### src/rtl/y_req_master.sv
// Sweeps operand pairs through an external compute device and queues results in a FWFT FIFO.
// Stalls when the FIFO is full; define Y_REQ_TIMEOUT_EN to enable the device watchdog and err_o.
module y_req_master #(
  parameter int FIFO_DEPTH = 4
) (
  input  logic        clk_i,
  input  logic        rst_i,
  input  logic        go_i,
  input  logic [7:0]  a_start_bi,
  input  logic [7:0]  b_start_bi,
  input  logic [3:0]  count_bi,
  output logic [7:0]  dev_a_bo,
  output logic [7:0]  dev_b_bo,
  output logic        dev_start_o,
  input  logic        dev_busy_i,
  input  logic [15:0] dev_res_bi,
  input  logic        rd_i,
  output logic [15:0] fifo_data_bo,
  output logic        fifo_empty_o,
  output logic        fifo_full_o,
  output logic        busy_o,
  output logic        done_o,
  output logic        err_o
);
  localparam int AW = $clog2(FIFO_DEPTH);
  localparam int CW = AW + 1;

  typedef enum logic [2:0] {IDLE, ISSUE, WAIT_ACK, WAIT_DONE, STORE, STALL} state_t;

  state_t        r_state;
  logic [7:0]    r_a;
  logic [7:0]    r_b;
  logic [4:0]    r_rem;
  logic [15:0]   r_res;
  logic          r_start;
  logic          r_done;
  logic [15:0]   r_mem [FIFO_DEPTH];
  logic [AW-1:0] r_wp;
  logic [AW-1:0] r_rp;
  logic [CW-1:0] r_cnt;
  logic          w_full;
  logic          w_empty;
  logic          w_push;
  logic          w_pop;

  assign w_full  = (r_cnt == CW'(FIFO_DEPTH));
  assign w_empty = (r_cnt == '0);
  assign w_pop   = rd_i && !w_empty;
  // A pop from a full FIFO frees the slot the stalled result needs on the same edge.
  assign w_push  = ((r_state == STORE) && !w_full) ||
                   ((r_state == STALL) && (!w_full || rd_i));

  assign dev_a_bo     = r_a;
  assign dev_b_bo     = r_b;
  assign dev_start_o  = r_start;
  assign busy_o       = (r_state != IDLE);
  assign done_o       = r_done;
  assign fifo_empty_o = w_empty;
  assign fifo_full_o  = w_full;
  assign fifo_data_bo = w_empty ? 16'd0 : r_mem[r_rp];

`ifdef Y_REQ_TIMEOUT_EN
  logic [7:0] r_wdog;
  logic       r_err;
  assign err_o = r_err;
`else
  assign err_o = 1'b0;
`endif

  always_ff @(posedge clk_i or negedge rst_i) begin
    if (!rst_i) begin
      r_state <= IDLE;
      r_a     <= 8'd0;
      r_b     <= 8'd0;
      r_rem   <= 5'd0;
      r_res   <= 16'd0;
      r_start <= 1'b0;
      r_done  <= 1'b0;
`ifdef Y_REQ_TIMEOUT_EN
      r_wdog  <= 8'd0;
      r_err   <= 1'b0;
`endif
    end else begin
      r_done <= 1'b0;
      case (r_state)
        IDLE: begin
          if (go_i) begin
            r_a     <= a_start_bi;
            r_b     <= b_start_bi;
            r_rem   <= (count_bi == 4'd0) ? 5'd16 : {1'b0, count_bi};
            r_start <= 1'b1;
            r_state <= ISSUE;
`ifdef Y_REQ_TIMEOUT_EN
            r_err   <= 1'b0;
`endif
          end
        end
        ISSUE: begin
          r_state <= WAIT_ACK;
`ifdef Y_REQ_TIMEOUT_EN
          r_wdog  <= 8'd0;
`endif
        end
        WAIT_ACK: begin
          if (dev_busy_i) begin
            r_start <= 1'b0;
            r_state <= WAIT_DONE;
`ifdef Y_REQ_TIMEOUT_EN
            r_wdog  <= 8'd0;
          end else if (r_wdog == 8'd15) begin
            r_start <= 1'b0;
            r_state <= IDLE;
            r_done  <= 1'b1;
            r_err   <= 1'b1;
          end else begin
            r_wdog  <= r_wdog + 8'd1;
`endif
          end
        end
        WAIT_DONE: begin
          if (!dev_busy_i) begin
            r_res   <= dev_res_bi;
            r_state <= STORE;
`ifdef Y_REQ_TIMEOUT_EN
          end else if (r_wdog == 8'd255) begin
            r_state <= IDLE;
            r_done  <= 1'b1;
            r_err   <= 1'b1;
          end else begin
            r_wdog  <= r_wdog + 8'd1;
`endif
          end
        end
        STORE, STALL: begin
          if (w_push) begin
            r_a   <= r_a + 8'd1;
            r_b   <= r_b + 8'd1;
            r_rem <= r_rem - 5'd1;
            if (r_rem == 5'd1) begin
              r_state <= IDLE;
              r_done  <= 1'b1;
            end else begin
              r_state <= ISSUE;
              r_start <= 1'b1;
            end
          end else begin
            r_state <= STALL;
          end
        end
        default: r_state <= IDLE;
      endcase
    end
  end

  always_ff @(posedge clk_i or negedge rst_i) begin
    if (!rst_i) begin
      r_wp  <= '0;
      r_rp  <= '0;
      r_cnt <= '0;
    end else begin
      if (w_push) r_wp <= r_wp + 1'b1;
      if (w_pop)  r_rp <= r_rp + 1'b1;
      case ({w_push, w_pop})
        2'b10:   r_cnt <= r_cnt + 1'b1;
        2'b01:   r_cnt <= r_cnt - 1'b1;
        default: r_cnt <= r_cnt;
      endcase
    end
  end

  always_ff @(posedge clk_i) begin
    if (w_push) r_mem[r_wp] <= r_res;
  end

endmodule

### config.mk
export PLATFORM = asap7
export DESIGN_NAME = y_req_master
export DESIGN_NICKNAME = d
export VERILOG_FILES = /design/src/rtl/y_req_master.sv
export SDC_FILE = /design/constraint.sdc
export NUM_CORES = 1
export LEC_CHECK = 0
export ABC_AREA = 0
export BUFFER_PORTS_ARGS = -buffer_cell BUFx2_ASAP7_75t_R
export CORE_MARGIN = 1.2
export CORE_UTILIZATION = 63
export CORNER = BC
export DETAILED_ROUTE_END_ITERATION = 16
export PLACE_DENSITY = 0.86
export SKIP_LAST_GASP = 1
export SLEW_MARGIN = 30
export SYNTH_ARGS = -nofsm -noshare
export SYNTH_HDL_FRONTEND = slang
export SYNTH_SLANG_ARGS = --single-unit
### constraint.sdc
# times in ps, capacitances in fF
create_clock -name clk_i -period 300 [get_ports clk_i]
set_input_delay 45 -clock clk_i [delete_from_list [all_inputs] [get_ports clk_i]]
set_output_delay 45 -clock clk_i [all_outputs]
set_load 3 [all_outputs]
# Word-level counts from Yosys, hierarchy flattened
# Memory sizes are Yosys's and may differ from the RTL's.
# Cells that the tools add are included.
# word_totals
mem_count	1
ramBits	64
register_bits	49
# op_classes
add_sub_neg	7
reduce_logical	19
n_eq_ne	14
mux	28
bitwise_logic	1
# mem_list
memory	words	width	rd	rd_ports_with_merged_regs	write_ports	line_no	rtl
r_mem	4	16	1	0	1	37	logic [15:0] r_mem [FIFO_DEPTH];
# op_table
op	n
$mux W8	4
$pmux W8 S2	2
$add A8 B1 Y8 const B	2
$mux W16	1
$mux W5	3
$pmux W3 S5	1
$mux W3	4
$mux W1	10
$ne A2 B2 Y1 const B	5
$pmux W5 S2	1
$eq A3 B3 Y1 const B	3
$eq A3 B2 Y1 const B	2
$logic_not A3 Y1	2
$pmux W3 S2	1
$reduce_and A3 Y1	2
$reduce_bool A3 Y1	2
$eq A5 B1 Y1 const B	1
$reduce_and A5 Y1	1
$sub A5 B1 Y5 const B	1
$add A2 B1 Y2 const B	2
$logic_not A4 Y1	1
$reduce_bool A2 Y1	2
$add A3 B1 Y3 const B	1
$eq A3 B1 Y1 const B	1
other kinds (10)	14

# Logic depth before layout (Yosys ltp)
# Gate-level depths: netlist of run 1.
# depth
ltp_word	7
ltp_mapped	7
ltp_nobuf	4

# Least setup slack after synthesis of run 1
# No wires, ideal clock.
# synth_timing
path_kind	register to output
start	register r_rp[1]
end	output port fifo_data_bo[0]
path_stages_with_launch	6
n_path_buf	2
t_required_ps	255.0
slack_ps	106.1
t_arrival_ps	148.9
cell_sequence	DFFASRHQNx1 -> BUFx2 -> BUFx2 -> NAND2x1 -> OA211x2 -> OA21x2
# synth_via
elab_chain_cells	2
# synth_rtl
item	line_no	rtl
from (decl)	39	logic [AW-1:0] r_rp;
from (signal assigned)	162	if (w_pop) r_rp <= r_rp + 1'b1;
$mem_v2 Z4 W16	n/a	
$mux W16	60	assign fifo_data_bo = w_empty ? 16'd0 : r_mem[r_rp];
to (decl)	18	output logic [15:0] fifo_data_bo,
# Every way passes these cells.

# Final worst setup path of run 1
# layout_timing
start	register r_rp[1]
end	output port fifo_data_bo[6]
# Same word-level chain as after synthesis.

==> impl_summary.log, run 1 <==
[metrics] root buffer selected by CTS: BUFx4
[metrics] maximum number of pins on one net before global-route repair: 66
[metrics] slowest stage cell, crit path: DFFASRHQNx1
[metrics] Yosys warning total: 1
[metrics] critical register-to-register path startpoint: r_cnt[1]$_DFFE_PN0P_
[metrics] global routing M4 resource utilization: 0.0327
[metrics] synthesized-area fraction occupied by ao, oa, aoi and oai cells: 0.264
[metrics] Initial Utilization: 0.648
[metrics] reg-to-reg setup timing slack: 65 ps
[metrics] dominant combinational cell family by area after synthesis: compound AO/OA/AOI/OAI gates
[metrics] XOR/XNOR share of the synthesized area: 0.0126
[metrics] total wire length after detailed routing: 1890 µm
[metrics] Chip Height: around 14 µm
[metrics] post-detail-place hpwl: around 1300 µm
[metrics] cts bufs inserted: 17
[metrics] most frequent cells in the layout: BUFx2 (102), AND4x1 (71), INVx1 (69)
[metrics] Avg Cell Area, Syn: ~0.14 µm²
[metrics] Total Neg Setup Slack: 0 ps
[metrics] Via-to-Cell Ratio: around 7.7
[metrics] endpoints failing hold: 0
[metrics] Critical Path RT: about 260 ps
[metrics] count of antenna-violating nets left after detailed routing: 0
[metrics] most common cell after layout, fill and taps aside: BUFx2
[metrics] number of buffers on the longest clock path: 2
[metrics] final period demand of the worst path: about 290 ps
[metrics] length in cells of the worst reg-to-reg path: 4
[metrics] TritonCTS sink count: around 110
[metrics] final count of negative-setup-slack endpoints: 0
[metrics] Maximum Capacitance Violations: 0
[metrics] simple-gate portion of the synthesized area: 0.207
[metrics] Rows: 43
[metrics] TritonCTS clock tree: built
[metrics] total track usage: 0.113
[metrics] proportion of register bits with asynchronous set or reset after synthesis: 0.434
[metrics] Worst Path Class, Setup: reg -> out
[metrics] capturing point of the worst reg2reg path: dev_b_bo[7]$_DFFE_PN0P_
[metrics] GP Congestion: 0.557
[metrics] post-synthesis to final-layout area growth: 15.3%
[metrics] WP data arrival: between 200 and 250 ps
[metrics] peak supply drop: around 13 mV
[metrics] clock-pin transition on the worst setup and hold timing paths: between 10 and 15 ps
[metrics] Worst Setup EP: fifo_data_bo[6]
[metrics] clock insertion delay at the later pin of the skew report: about 60 ps
[metrics] overall die width: around 14 µm
[metrics] result of the run: finished, final reports clean
[metrics] CP delay by family, top: flip-flops
[metrics] largest fanout on the critical path: 65
[metrics] stages on the worst setup path: 5
[metrics] number of remaining DRC errors: 0
[metrics] # port buffers: 77
[metrics] worst clock skew on the final layout: roughly 3.4 ps
[metrics] part of the Yosys area used for sequential elements: 0.418
[metrics] number of instances in the synthesized netlist: 644
[metrics] sum of buffers and inverters on the critical path: 2
[metrics] critical path cell sequence: BUFx6f > NAND2x1 > OA211x2 > OA21x2 > BUFx2
[metrics] Hold/Removal Path Class: in -> reg
[metrics] startpoint of the worst setup timing path: r_rp[1]$_DFFE_PN0P_
[metrics] num ports: 79
[metrics] number of library cell types mapped by synthesis: 37
[metrics] area of the core region: between 100 and 150 µm²
[metrics] routing usage on M2: 0.255
[metrics] post-synthesis sequential element count: ~110
[metrics] Leakage: approximately 56 nW
[metrics] Setup Slack @ Placement: ~73 ps
[metrics] fraction of layout instances using a drive strength above 1: 0.306
[metrics] primary flip-flop cell chosen by synthesis mapping: DFFHQNx1
[metrics] minimum setup slack in the final design: 12.7 ps
[metrics] unrepaired setup endpoints after global routing: false
[metrics] adder-cell area share of the yosys netlist: 0
[metrics] global-route M3 utilization: 0.231
[metrics] Fmax achieved: approximately 3.5 GHz
[metrics] normalized max-slew margin: 0.502
[metrics] global-route wire length before repair: a little over 3000 µm
[metrics] kind of start point of the critical path: flop
[metrics] vias in the first global route: about 6200
[metrics] Worst-Margin Slew: ~160 ps
[metrics] largest incremental delay on the critical path: between 40 and 50 ps
[metrics] final clock period utilization by the worst path: 0.958
[metrics] H-tree levels: 4
[metrics] vias after detailed routing: approximately 6700
[metrics] antenna diode count: 0
[metrics] crit end category: output pin
[metrics] drt first pass iters: 5
[metrics] GRT overflow: 0
[metrics] 1st-iter DRT viols: around 230
[metrics] routed wirelength normalized by instance count: about 2.2 µm
[metrics] fin nets: approximately 810
[metrics] max-slew violation total from the final report: 0
[metrics] total die area: around 200 µm²
[metrics] post-CTS setup-driven buffer insertion count: 0
[metrics] total power density per cell area: around 35000 nW/µm²
[metrics] global routing's busiest layer: M2
[metrics] Synth Cell Area: 89.0 µm²
[stage by stage]
step	cells	power (mW)	cell area (µm²)	util	hold slack (ps)
finish	866	3.58	103	0.747	2.78
global route	866	3.68	103	0.747	0.769
CTS	865	3.57	103	0.747	0.176
detailed placement	812	2.84	95.4	0.695	36.3
global placement	812	2.80	95.4	0.695	35.9
floorplan	692	2.56	91.1	-	28.1
[area by class of cell]
class                   count  area (µm²)
multi-input cells         399        43.0
flip-flops and latches    113        37.2
fillers                   652        34.7
repair buffers            116        8.94
clock buffers              26        5.16
inverters                  70        3.08
well taps                  86        2.51
tie cells                  50        2.19
clock inverters             6       0.467
[registers in the layout (all words and copies together), names as in the netlist]
register and flops:
done_o 1, r_rp 2, r_mem 64, dev_a_bo 8
r_cnt 3, r_rem 5, r_state 3, dev_b_bo 8
r_wp 2, r_res 16, dev_start_o 1
[worst min path at each step]
stage,startpoint,endpoint,slack (ps),depth (start not counted)
CTS,dev_busy_i,r_state[0]$_DFFE_PN0P_,0.2,3
detailed placement,r_mem[3][10]$_DFFE_PP_,r_mem[3][10]$_DFFE_PP_,36,1
global placement,r_mem[3][4]$_DFFE_PP_,r_mem[3][4]$_DFFE_PP_,36,1
finish,a_start_bi[2],dev_a_bo[2]$_DFFE_PN0P_,3,3
global route,a_start_bi[2],dev_a_bo[2]$_DFFE_PN0P_,0.8,3
floorplan,rst_i,dev_a_bo[0]$_DFFE_PN0P_,28,0
[Yosys cell counts (3+ instances only)]
master / instances / area, µm²
DFFHQNx1: 64 / 18.7
OAI21x1: 4 / 0.467
XNOR2x2: 7 / 1.12
INVx1: 69 / 3.02
OR4x1: 11 / 1.12
AO22x1: 11 / 1.44
AND4x1: 71 / 7.25
BUFx12f: 4 / 1.05
AND3x1: 12 / 1.05
AO221x1: 8 / 1.17
OA211x2: 42 / 4.90
OA22x2: 3 / 0.437
OR5x1: 4 / 0.467
AO21x1: 25 / 2.19
OAI22x1: 6 / 0.875
AOI21x1: 66 / 7.70
BUFx3: 6 / 0.525
OA21x2: 20 / 2.04
OR3x1: 13 / 1.14
BUFx6f: 5 / 0.729
AND2x2: 9 / 0.787
AOI22x1: 5 / 0.729
BUFx2: 45 / 3.28
NOR2x1: 23 / 2.01
DFFASRHQNx1: 49 / 18.6
OR2x2: 6 / 0.525
NAND2x1: 40 / 3.50
AOI211x1: 7 / 1.22
[kinds of logic after synthesis]
group                  after synthesis
AND/OR/NAND/NOR                    193
flip-flops                         113
XOR/XNOR                             7
AO/OA/AOI/OAI                      199
other                                2
buffers and inverters              130
[worst register-to-register path, stage by stage, from the launching register on]
cell and delay [ps]:
DFFASRHQNx1 61, AND2x4 24, OA211x2 44, NOR2x1 52, AO221x1 40
[layer usage]
metal  routed length, µm  vias up  part of all wire
M7                     0        -                 0
M6                     0        0                 0
M4                   230       72              0.12
M5                    51        0             0.027
M1                     -     2506                 -
M3                   960      517              0.51
M2                   641     3584              0.34
[timing repair]
item / in CTS / in global routing
hold buffers: 21 / 1
resized for setup: 0 / 0
endpoints found under the hold margin: 21 / 1
[where the power goes]
group | internal (mW) | switching, mW
registers | 1.01 | 0.311
clock network | 0.487 | 0.251
logic | 0.725 | 0.796
total | 2.22 | 1.36
No activity file was read; power rests on OpenSTA's default activity.
==> run 2: changes to the inputs <==
--- a/config.mk
+++ b/config.mk
@@ -6,12 +6,12 @@
 export NUM_CORES = 1
 export LEC_CHECK = 0
 export ABC_AREA = 0
-export BUFFER_PORTS_ARGS = -buffer_cell BUFx2_ASAP7_75t_R
 export CORE_MARGIN = 1.2
 export CORE_UTILIZATION = 63
 export CORNER = BC
 export DETAILED_ROUTE_END_ITERATION = 16
-export PLACE_DENSITY = 0.86
+export DONT_BUFFER_PORTS = 1
+export PLACE_DENSITY = 0.81
 export SKIP_LAST_GASP = 1
 export SLEW_MARGIN = 30
 export SYNTH_ARGS = -nofsm -noshare
==> run 2 against run 1 <==
Effect of this change:
- design area is 2.4% lower
- utilization is 1.8 points lower
- first-iteration DRC count is 2.2% lower
- non-clock buffer count is 39 lower
- wire length is 1.6% lower
- clock power is 7.3% higher
- critical path type unchanged
- cell count is 4.5% lower
==> impl_summary.log, run 2 (synthesis results as in run 1) <==
[metrics] Fmax achieved: approximately 3.7 GHz
[metrics] vias in the first global route: slightly below 6000
[metrics] Rows: 43
[metrics] WP data arrival: about 220 ps
[metrics] global-route wire length before repair: 2980 µm
[metrics] # port buffers: 0
[metrics] TritonCTS sink count: 113
[metrics] final period demand of the worst path: approximately 270 ps
[metrics] most frequent cells in the layout: AND4x1 (71), INVx1 (69), AOI21x1 (66)
[metrics] endpoints failing hold: 0
[metrics] final clock period utilization by the worst path: 0.900
[metrics] cts bufs inserted: 17
[metrics] share of total power in sequential cells: 0.374
[metrics] H-tree levels: 4
[metrics] max-slew violation total from the final report: 0
[metrics] Hold/Removal Path Class: in -> reg
[metrics] clock-pin transition on the worst setup and hold timing paths: 11 ps
[metrics] routed wirelength normalized by instance count: around 2.2 µm
[metrics] power dissipated by switching net loads: around 1.3 mW
[metrics] flip-flop count of the largest register after layout: 64
[metrics] Worst Path Class, Setup: reg -> out
[metrics] post-detail-place hpwl: between 1000 and 1500 µm
[metrics] post-synthesis to final-layout area growth: 12.5%
[metrics] total wire length after detailed routing: roughly 1900 µm
[metrics] Worst-Margin Slew: 160 ps
[metrics] Chip Height: 14.3 µm
[metrics] part of the total power dissipated in the clock network: 0.224
[metrics] overall die width: 14.3 µm
[metrics] cts-stage hold buffer count: 57
[metrics] Total Neg Setup Slack: 0 ps
[metrics] area of the core region: 137 µm²
[metrics] switching portion of total power: 0.377
[metrics] crit end category: output pin
[metrics] clock insertion delay at the later pin of the skew report: ~65 ps
[metrics] worst clock skew on the final layout: about 7.6 ps
[metrics] peak supply drop: roughly 11 mV
[metrics] TritonCTS clock tree: built
[metrics] maximum number of pins on one net before global-route repair: 66
[metrics] largest fanout on the critical path: 65
[metrics] GRT overflow: 0
[metrics] result of the run: finished, final reports clean
[metrics] largest reg by FF count: r_mem
[metrics] fin nets: 769
[metrics] Leakage: roughly 54 nW
[metrics] Critical Path RT: around 260 ps
[metrics] 1st-iter DRT viols: approximately 220
[metrics] GP Congestion: approximately 0.56
[metrics] drt first pass iters: 4
[metrics] part of the total power dissipated in combinational logic: 0.403
[metrics] post-cts sizing count: 0
[metrics] number of buffers on the longest clock path: 2
[metrics] final count of negative-setup-slack endpoints: 0
[metrics] normalized max-slew margin: 0.501
[metrics] Initial Utilization: 0.648
[metrics] vias after detailed routing: between 6000 and 7000
[metrics] kind of start point of the critical path: flop
[metrics] number of remaining DRC errors: 0
[metrics] num ports: just under 80
[metrics] fraction of layout instances using a drive strength above 1: 0.270
[metrics] fraction of the core area covered by cells at the end of the flow: 0.729
[metrics] root buffer selected by CTS: BUFx4
[metrics] most common cell after layout, fill and taps aside: AND4x1
[metrics] total die area: 204 µm²
[metrics] unrepaired setup endpoints after global routing: false
[metrics] post-CTS setup-driven buffer insertion count: 0
[metrics] internal power summed over all cells: 2.21 mW
[metrics] Top Registers: r_mem: 64 flops, r_res: 16 flops
[metrics] count of antenna-violating nets left after detailed routing: 0
[metrics] total power density per cell area: between 30000 and 40000 nW/µm²
[metrics] antenna diode count: 0
[metrics] Maximum Capacitance Violations: 0
[metrics] total track usage: 0.112
[metrics] Via-to-Cell Ratio: just under 8
[run 2: final timing paths]
path / startpoint / end / slack [ps] / cells past startpoint
hold reg to reg: r_mem[3][11]$_DFFE_PP_ / r_mem[3][11]$_DFFE_PP_ / 36 / 1
setup / recovery: r_rp[1]$_DFFE_PN0P_ / fifo_data_bo[15] / 30 / 4
max in group asynchronous: rst_i / r_res[11]$_DFFE_PN0P_ / 253 / 1
hold / removal: a_start_bi[3] / dev_a_bo[3]$_DFFE_PN0P_ / 4 / 4
setup reg to reg: r_state[1]$_DFFE_PN0P_ / r_res[5]$_DFFE_PN0P_ / 46 / 7
min in group asynchronous: rst_i / dev_b_bo[3]$_DFFE_PN0P_ / 14 / 1
[run 2: power by group through the flow]
stage	logic, mW	clock network, mW	registers (mW)
6_report	1.43	0.792	1.32
5_1_grt	1.49	0.815	1.34
4_1_cts	1.42	0.791	1.32
3_5_place_dp	1.34	0	1.33
3_3_place_gp	1.32	0	1.33
2_1_floorplan	1.29	0	1.27
[run 2: per-layer routing]
metal | share of wire | global-route usage | wire length, µm | up-vias
M1 | - | - | - | 2428
M2 | 0.34 | 0.245 | 629 | 3438
M3 | 0.50 | 0.228 | 936 | 508
M4 | 0.12 | 0.0371 | 222 | 73
M5 | 0.035 | 0.0350 | 65 | 0
M6 | 0 | 0 | 0 | 0
M7 | 0 | 0 | 0 | -
[run 2: critical path: stages (launching register included)]
cell and delay (ps):
DFFASRHQNx1 43, BUFx6f 26, NAND2x1 24, OA211x2 23
OA21x2 20
[run 2: layout make-up]
cell class	instances	area [µm²]
Inverter	70	3.08
Tap cell	86	2.51
Multi-Input combinational cell	399	43.0
Sequential cell	113	37.2
Clock inverter	5	0.394
Clock buffer	27	5.67
Fill cell	659	37.2
Timing Repair Buffer	77	6.04
Tie cell	50	2.19
[run 2: per-stage QoR]
| step | setup WS, ps | cells | area (µm²) | total power [mW] | hold WS [ps] |
|---|---|---|---|---|---|
| 6_report | 30.1 | 827 | 100 | 3.54 | 3.95 |
| 5_1_grt | 24.3 | 827 | 100 | 3.64 | 1.06 |
| 4_1_cts | 33.8 | 824 | 99.9 | 3.53 | 0.380 |
| 3_3_place_gp | 68.7 | 735 | 89.7 | 2.65 | 29.2 |
| 3_5_place_dp | 65.9 | 735 | 89.7 | 2.68 | 29.2 |
| 2_1_floorplan | 106 | 692 | 91.1 | 2.56 | 28.1 |
